File: src/rtl/stream_normalizer.sv
// stream_normalizer: repacks ragged byte beats into dense beats without merging packets
module stream_normalizer #(
  parameter int DATA_BYTES = 8,
  localparam int CW = $clog2(DATA_BYTES)
) (
  input  logic                    clk,
  input  logic                    rst_n,
  input  logic [8*DATA_BYTES-1:0] in_data,
  input  logic [CW-1:0]           in_cnt,
  input  logic                    in_last,
  input  logic                    in_valid,
  output logic                    in_ready,
  output logic [8*DATA_BYTES-1:0] out_data,
  output logic [CW-1:0]           out_cnt,
  output logic                    out_last,
  output logic                    out_valid,
  input  logic                    out_ready
);
  localparam int W = 8*DATA_BYTES;
  localparam logic [CW:0] DB = (CW+1)'(DATA_BYTES);
  logic [W-1:0] buf_q, bmask;
  logic [CW-1:0] buf_cnt;
  logic flush, emit, full, over, acc;
  logic [CW:0] n_in, total;
  logic [2*W-1:0] merged;
  always_comb begin
    n_in = (in_cnt == '0) ? DB : {1'b0, in_cnt};
    total = {1'b0, buf_cnt} + n_in;
    bmask = ~({W{1'b1}} << {buf_cnt, 3'b000});
    merged = {{W{1'b0}}, buf_q & bmask} | ({{W{1'b0}}, in_data} << {buf_cnt, 3'b000});
    full = total >= DB;
    over = total > DB;
    emit = full || in_last;
    in_ready = rst_n && !flush && (!emit || out_ready);
    out_valid = rst_n && (flush || (in_valid && emit));
    out_data = flush ? buf_q : merged[W-1:0];
    out_cnt = flush ? buf_cnt : full ? '0 : total[CW-1:0];
    out_last = flush || (in_last && !over);
    acc = in_valid && in_ready;
  end
  always_ff @(posedge clk) begin
    if (!rst_n) begin
      buf_cnt <= '0;
      flush <= 1'b0;
    end else if (flush) begin
      if (out_ready) begin
        buf_cnt <= '0;
        flush <= 1'b0;
      end
    end else if (acc) begin
      buf_q <= emit ? merged[2*W-1:W] : merged[W-1:0];
      buf_cnt <= (emit && !over) ? '0 : total[CW-1:0];
      flush <= emit && over && in_last;
    end
  end
endmodule

File: config.mk
export PLATFORM = asap7
export DESIGN_NAME = stream_normalizer
export DESIGN_NICKNAME = d
export VERILOG_FILES = /design/src/rtl/stream_normalizer.sv
export SDC_FILE = /design/constraint.sdc
export NUM_CORES = 1
export LEC_CHECK = 0
export ABC_AREA = 1
export BUFFER_PORTS_ARGS = -buffer_cell BUFx2_ASAP7_75t_R
export CELL_PAD_IN_SITES_DETAIL_PLACEMENT = 1
export CELL_PAD_IN_SITES_GLOBAL_PLACEMENT = 1
export CORE_MARGIN = 1
export CORE_UTILIZATION = 40
export CORNER = TC
export DETAILED_ROUTE_END_ITERATION = 8
export PLACE_DENSITY_LB_ADDON = 0.15
export RECOVER_POWER = 50
export SLEW_MARGIN = 10
export SYNTH_ARGS = -nofsm -noshare
export SYNTH_HDL_FRONTEND = slang
export SYNTH_SLANG_ARGS = --single-unit
export TNS_END_PERCENT = 20
File: constraint.sdc
# times in ps, capacitances in fF
create_clock -name clk -period 340 [get_ports clk]
set_input_delay 68 -clock clk [delete_from_list [all_inputs] [get_ports clk]]
set_output_delay 68 -clock clk [all_outputs]
set_load 0.5 [all_outputs]
==> metrics.txt, run 1 <==
drt pass-1 iters=3; chip height=19.4 um; Worst Hold Endpoint=buf_cnt[2]; hold_sp=rst_n; Hold Slack=30.5 ps; DRC violations left=0; Crit Path Category=reg -> out; WP data required=272 ps; Slew HR=40.3%; Clock Tree Buf Depth=2; hpwl dp=3070 um; largest net degree at the start of global routing=42; M2 Routed Length=1690 um; Placed Cells incl. Taps=1518; R2R Path End=buf_q[3]; net count after synthesis=1256; max cap viols=0; status=finished, violations left; commonest non-fill, non-tap cells in the layout=188 x NAND2x1, 180 x BUFx3, 167 x AO21x1; final hold violation count=0; Hold/Removal Path Class=in -> reg; hold buffer count at CTS=0; reg2reg start=buf_cnt[0]; number of diodes=0; Sink Count=68; RSZ-0062 raised after global routing=yes; PwrDens=8450 nW/um^2; layout cell share with drive strength beyond 1=40.0%; # rows=64; antenna viol nets, final=0; Vias=11400; slowest stage delay, CP=81 ps; period utilization=127%; critical path arrival=365 ps; Worst Max-Slew Pin Slew=191 ps; total power=1.31 mW; Layout Skew=4.74 ps; failing checks=negative setup slack; synth warn=1; Setup TNS=-6766 ps; core area=300 um^2; final core occ=51.5%; Slew Limit Fails=0; crit path cell chain=BUFx6f -> INVx3 -> AND2x4 -> INVx2 -> FAx1 -> INVx1 -> NAND2x1 -> OAI21x1 -> AO21x1 -> BUFx3; slowest CP cell=DFFHQNx3; Syn Inst Count=1183; total grt overflow=0; Leakage=148 nW; Max rail drop VDD=0.00288 V; Detailed Route Iter0 Violations=156; startpoint types=register; cell family with most CP delay=buffers and inverters; H-tree Lvls=3; minimum clock period=433 ps; Die Wd=19.4 um; Final WS setup=-92.6 ps; final setup violation count=137; Num CTS Buffers=9; Final Wtd Congestion=0.585; syn avg cell area=0.103 um^2; DR vias/cell=7.25; CTS tree=done; port bufs=141; fmax=2.31 GHz; CP Buf/Inv Count=5; synth unique cells=30; Overall Global Routing Usage=12.4%; register area share after synthesis=16.3%; Layout area overhead=27.4%; M4 wire length=377 um; first-pass GRT wire length=5840 um; DR WL M3=1790 um; Root Driver=BUFx4; Mapped Area=121 um^2; crit path max fanout=3; Worst Reg-to-Reg Cells=11; final WL=3940 um; die area=377 um^2; critical path endpoint category=output port; worst hold path stage count=3; vias in the first global route=10400; I/O pin cnt=142; DR WL/cell=2.50 um; Initial Util=40.4%; flops & latches, synth=68; Non-Filler Instances=1574; nets=1514; Reg clk slew, reported paths=28 ps; FF-to-FF setup slack=-40 ps; Skew-Pair Late Insertion Delay=67 ps; most common cell after layout, fill and taps aside=NAND2x1
-- synth_stat cells --
master / n / area, um^2
BUFx2: 78 / 5.69
OAI22x1: 3 / 0.437
NAND2x2: 1 / 0.146
AND2x2: 78 / 6.82
NAND3x1: 8 / 1.28
NAND3x2: 1 / 0.292
AND2x4: 1 / 0.146
NOR2x1: 111 / 9.71
DFFHQNx1: 68 / 19.8
BUFx5: 1 / 0.117
XNOR2x2: 1 / 0.160
AND3x1: 25 / 2.19
NOR2x2: 1 / 0.146
AO21x1: 184 / 16.1
BUFx3: 9 / 0.787
INVx1: 94 / 4.11
XOR2x2: 1 / 0.160
OA21x2: 76 / 7.76
AOI21x1: 66 / 7.70
BUFx12f: 1 / 0.262
BUFx6f: 9 / 1.31
BUFx4f: 4 / 0.467
NAND2x1: 205 / 17.9
OR2x2: 3 / 0.262
OAI21x1: 123 / 14.3
INVx3: 1 / 0.0729
INVx2: 2 / 0.117
AOI22x1: 9 / 1.31
FAx1: 1 / 0.204
OR3x1: 18 / 1.57
-- layout make-up --
cell class,instances,area (um^2)
Tap cell,128,3.73
Inverter,97,4.48
Sequential cell,68,19.9
Clock inverter,4,0.583
Clock buffer,12,2.00
Timing Repair Buffer,349,33.5
Multi-Input combinational cell,916,90.5
Fill cell,2399,146
-- worst register-to-register path: cells and delay by family (launching register included) --
kind	cells	stage delay (ps)
buffers and inverters	5	123
flip-flops	1	81
AND/OR/NAND/NOR	2	66
AO/OA/AOI/OAI	4	99
-- flip-flops by register name (all words and copies together), names as in the netlist --
register,count
buf_cnt,3
flush,1
buf_q,64
-- per-layer routing --
layer	vias up	part of all wire, %	GRT usage (%)
M5	0	1.9	2.17
M6	0	0	0
M2	6307	43	31.6
M4	69	9.6	3.04
M1	4391	-	-
M3	648	46	23.3
M7	-	0	0
-- metrics by stage --
stage / cell area (um^2) / setup WS [ps]
after global placement: 144 / -19.9
after detailed placement: 144 / -23.8
after CTS: 152 / -90.0
final: 155 / -92.6
after global routing: 155 / -109
after floorplan: 122 / 0.287
-- report_power, final --
group	leakage [nW]	total, mW	internal [mW]	switching, mW
Sequential	15.9	0.353	0.316	0.0374
Clock	3.26	0.233	0.125	0.108
Combinational	129	0.720	0.364	0.356
Total	148	1.31	0.804	0.502
-- logic make-up (layout without fill, tap and decap cells) --
| logic type | after synthesis | in the layout | synth area share [%] |
|---|---|---|---|
| buffers and inverters | 199 | 462 | 10.6 |
| AND/OR/NAND/NOR | 452 | 452 | 33.4 |
| AO/OA/AOI/OAI | 461 | 461 | 39.2 |
| flip-flops | 68 | 68 | 16.3 |
| adder cells (fa/ha/maj) | 1 | 1 | 0.168 |
| XOR/XNOR | 2 | 2 | 0.264 |
-- what timing repair did --
item / 4_1_cts / 5_1_grt
endpoints found under the hold margin: 0 / 0
setup buffers: 25 / 10
resized for setup: 75 / 34
setup endpoints to repair: 110 / 137
gates cloned: 2 / 3
pin swaps: 16 / 23
-- how the worst max path moves through the flow --
stage | start | to | slack (ps) | cells past startpoint
5_1_grt | buf_cnt[0] | out_last | -109 | 10
6_report | buf_cnt[0] | out_last | -93 | 10
2_1_floorplan | buf_cnt[1] | out_valid | 0.3 | 8
4_1_cts | buf_cnt[0] | out_valid | -90 | 10
3_5_place_dp | buf_cnt[0] | out_data[24] | -24 | 9
3_3_place_gp | buf_cnt[0] | out_data[32] | -20 | 9
Power figures use the tool's default switching activity.
==> run 2, diff against run 1 <==
--- a/config.mk
+++ b/config.mk
@@ -19,4 +19,3 @@
 export SYNTH_ARGS = -nofsm -noshare
 export SYNTH_HDL_FRONTEND = slang
 export SYNTH_SLANG_ARGS = --single-unit
-export TNS_END_PERCENT = 20
==> run 2 against run 1 <==
Net effect: the run still ends with negative setup slack unresolved; total power increased by 2.4%; die area unchanged; design area increased by 2.6%; worst hold slack got worse by 0.95 ps; critical endpoint is now out_data[38]; largest cell class unchanged; largest power group unchanged.
==> metrics.txt, run 2 (synthesized netlist as in run 1, its figures left out) <==
switching share of power=38.3%; failing checks=negative setup slack; H-tree Lvls=3; hpwl dp=3070 um; M4 wire length=407 um; M2 Routed Length=1680 um; drt pass-1 iters=4; Setup TNS=-7523 ps; Filler cells=2383; total power=1.34 mW; critical path arrival=364 ps; Worst Max-Slew Pin Slew=176 ps; critical path endpoint category=output port; CTS tree=done; Worst Reg-to-Reg Cells=11; final WL=4010 um; layout cell share with drive strength beyond 1=41.5%; combinational power share=56.2%; clock network fraction of design power=17.5%; DR WL M3=1850 um; DR vias/cell=7.26; Final Wtd Congestion=0.585; Root Driver=BUFx4; Max rail drop VDD=0.00289 V; DRC violations left=0; most common cell after layout, fill and taps aside=BUFx3; startpoint types=register; crit path max fanout=12; sequential share of power=26.4%; I/O pin cnt=142; biggest regs=buf_q: 64 flops, buf_cnt: 3 flops, flush: 1 flops; Reg clk slew, reported paths=28 ps; Hold Slack=29.5 ps; max cap viols=0; nets=1537; Placed Area=144 um^2; fmax=2.31 GHz; vias in the first global route=10500; period utilization=127%; first-pass GRT wire length=5890 um; status=finished, violations left; DR WL/cell=2.51 um; Final WS setup=-92.3 ps; Psw=512 uW; dpl ws=-23.8 ps; largest net degree at the start of global routing=42; final hold violation count=0; Layout Skew=4.66 ps; Crit Path Category=reg -> out; Top reg by flops=buf_q; minimum clock period=432 ps; Non-Filler Instances=1597; Skew-Pair Late Insertion Delay=68 ps; Placed Cells incl. Taps=1518; Slew Limit Fails=0; Hold/Removal Path Class=in -> reg; Sink Count=68; # rows=64; port bufs=141; max reg flops=64; final setup violation count=138; hold buffer count at CTS=0; Final Cell Area=159 um^2; worst hold path stage count=3; chip height=19.4 um; RSZ-0062 raised after global routing=yes; Overall Global Routing Usage=12.5%; Vias=11600; PwrDens=8430 nW/um^2; antenna viol nets, final=0; core area=300 um^2; internal power=825 uW; Slew HR=45.0%; Layout area overhead=30.7%; Leakage=155 nW; commonest non-fill, non-tap cells in the layout=196 x BUFx3, 181 x NAND2x1, 168 x AO21x1; Clock Tree Buf Depth=2; Die Wd=19.4 um; Detailed Route Iter0 Violations=169; Initial Util=40.4%; Num CTS Buffers=9; final core occ=52.8%; total grt overflow=0; WP data required=272 ps; number of diodes=0; die area=377 um^2
==> run 2: final timing paths <==
kind,endpoint,slack [ps],from
min reg2reg,buf_q[59],64,buf_q[59]
min,buf_cnt[2],30,rst_n
max reg2reg,buf_q[7],-53,buf_cnt[0]
max,out_data[38],-92,buf_cnt[0]
==> run 2: layout make-up <==
class	instances	area, um^2	area share (%)
timing repair buffer	372	36.7	23.1
tap	128	3.73	2.35
clock inverter	4	0.583	0.367
inverter	97	4.51	2.84
clock buffer	12	2.00	1.26
sequential	68	19.9	12.6
multi-input combinational	916	91.3	57.5
==> run 2: critical path: stages, from the launching register on <==
cell      delay, ps
DFFHQNx3         81
BUFx6f           32
BUFx12f          24
NAND2x1          16
OA21x2           28
NOR2x1           16
NOR2x1           15
OA21x2           27
NOR2x1           10
AO21x1           25
BUFx2            19
==> run 2: power by group through the flow <==
stage	sequential (mW)	combinational, mW	clock [mW]
after detailed placement	0.363	0.667	0
after global placement	0.362	0.662	0
final	0.353	0.751	0.234
after floorplan	0.357	0.468	0
after CTS	0.353	0.719	0.237
after global routing	0.356	0.784	0.243
==> run 2: routing by layer <==
layer | share of wire (%) | GRT usage [%]
M4 | 10 | 3.04
M6 | 0 | 0
M3 | 46 | 23.6
M7 | 0 | 0
M5 | 1.9 | 2.17
M2 | 42 | 31.9
==> run 2: timing repair <==
item,4_1_cts,5_1_grt
resized for setup,97,56
gates cloned,3,3
hold endpoints to repair,0,0
pin swaps,24,23
setup buffers,36,22
endpoints found under the setup margin,110,137
==> run 3, diff against run 2 <==
==> constraint.sdc (replaced) <==
# times in ps, capacitances in fF
create_clock -name clk -period 340 [get_ports clk]
set_input_delay 17 -clock clk [delete_from_list [all_inputs] [get_ports clk]]
set_output_delay 17 -clock clk [all_outputs]
set_load 0.5 [all_outputs]
==> run 3 against run 2 <==
Net effect: the run still ends with negative setup slack unresolved; routed wire length up 12%; total power increased by 2.5%; fmax grew 11%; clock skew rose by 0.43 ps; sequential cell count unchanged; register-to-register slack improved by 9 ps; design area increased by 5.0%; count of clock-buffer cells in the layout is 1 lower; setup slack gained 43 ps; clock power is 5% lower; via count rose by 5.3%.
==> metrics.txt, run 3 (synthesized netlist as in run 1, its figures left out) <==
status=finished, violations left; failing checks=negative setup slack; Leakage=172 nW; Layout Skew=5.08 ps; dpl ws=6.46 ps; Clock Tree Buf Depth=2; area of the multi-input gates=93.0 um^2; Max rail drop VDD=0.00231 V; max cap viols=0; Final WS setup=-49.2 ps; Reg clk slew, reported paths=29 ps; critical path arrival=372 ps; commonest non-fill, non-tap cells in the layout=193 x BUFx3, 163 x NAND2x1, 161 x AO21x1; nets=1554; crit path max fanout=7; Final Wtd Congestion=0.576; final setup violation count=138; CTS tree=done; Vias=12200; Register Area=19.9 um^2; vias in the first global route=10500; number of diodes=0; DR vias/cell=7.57; CP Buf/Inv Count=6; antenna viol nets, final=0; core area=300 um^2; Sink Count=68; minimum clock period=389 ps; most common cell after layout, fill and taps aside=BUFx3; I/O pin cnt=142; # rows=64; DRC violations left=0; Top reg by flops=buf_q; H-tree Lvls=3; final core occ=55.5%; fmax=2.57 GHz; Overall Global Routing Usage=12.7%; critical path endpoint category=output port; slowest stage delay, CP=81 ps; RSZ-0062 raised after global routing=yes; Initial Util=40.4%; total grt overflow=0; crit path cell chain=BUFx6f -> BUFx12f -> BUFx12f -> BUFx12f -> OAI21x1 -> NAND2x1 -> OAI21x1 -> INVx1 -> OAI21x1 -> AO21x1 -> BUFx3; Skew-Pair Late Insertion Delay=69 ps; final WL=4500 um; die area=377 um^2; layout cell share with drive strength beyond 1=44.2%; final hold violation count=0; Detailed Route Iter0 Violations=164; drt pass-1 iters=4; Final Cell Area=167 um^2; period utilization=114%; Slew HR=46.9%; max reg flops=64; Die Wd=19.4 um; Worst Max-Slew Pin Slew=170 ps; startpoint types=register; DR WL/cell=2.79 um; Slew Limit Fails=0; WP data required=323 ps; slowest CP cell=DFFHQNx3; biggest regs=buf_q: 64 flops, buf_cnt: 3 flops, flush: 1 flops; Filler cells=2339; Root Driver=BUFx4; Hold/Removal Path Class=in -> reg; first-pass GRT wire length=5930 um; hpwl dp=2920 um; chip height=19.4 um; cell family with most CP delay=buffers and inverters; port bufs=141; PwrDens=8230 nW/um^2; Placed Area=136 um^2; largest net degree at the start of global routing=62; Layout area overhead=37.2%; Crit Path Category=reg -> out; Num CTS Buffers=9
## run 3: metrics by stage
| stage | power, mW | cells | hold WS, ps | TNS, ps |
|---|---|---|---|---|
| final | 1.37 | 1614 | 11.4 | -4384 |
| after global routing | 1.41 | 1614 | 8.30 | -5619 |
| after CTS | 1.28 | 1526 | 1.45 | -1860 |
| after detailed placement | 0.980 | 1439 | 51.2 | 0 |
| after global placement | 0.975 | 1439 | 50.8 | 0 |
| after floorplan | 0.825 | 1183 | 33.8 | 0 |
## run 3: path summary, 6_finish.rpt
check             startpoint            to  slack (ps)  cells after the start
setup reg to reg  buf_cnt[0]     buf_q[10]         -44                     14
hold / removal       in_last      buf_q[0]          11                      4
setup / recovery  buf_cnt[0]  out_data[58]         -49                     11
hold reg to reg    buf_q[57]     buf_q[57]          64                      2
## run 3: worst min-delay path: cells and delay by family
| family | cells | cell delay (ps) |
|---|---|---|
| and+or+nand+nor | 2 | 31 |
| buffers and inverters | 1 | 26 |
| AOI/OAI and AO/OA | 1 | 19 |
## run 3: per-layer routing
metal,routed length [um],part of all wire [%],up-vias,global-route usage (%)
M1,-,-,4471,-
M2,1760,39,6814,31.5
M3,2150,48,847,24.6
M4,510,11,79,3.37
M5,69,1.5,0,2.16
M6,0,0,0,0
M7,0,0,-,0
## run 3: what timing repair did
action,CTS,global route
gates cloned,11,17
pin swaps,39,77
hold buffers,5,0
endpoints found under the hold margin,4,0
setup buffers,56,73
resized for setup,165,143
setup endpoints to repair,69,137
## run 3: final cells by class
type	count	share of cell area [%]
Sequential cell	68	12.0
Tap cell	128	2.24
Timing Repair Buffer	387	25.6
Multi-Input combinational cell	916	55.8
Clock inverter	5	0.385
Clock buffer	11	1.08
Inverter	97	2.78
Timing Repair inverter	2	0.157
## run 3: report_power, final
| part | internal (mW) | leakage [nW] | switching [mW] |
|---|---|---|---|
| sequential | 0.316 | 15.9 | 0.0388 |
| combinational | 0.407 | 153 | 0.387 |
| clock | 0.114 | 3.01 | 0.110 |
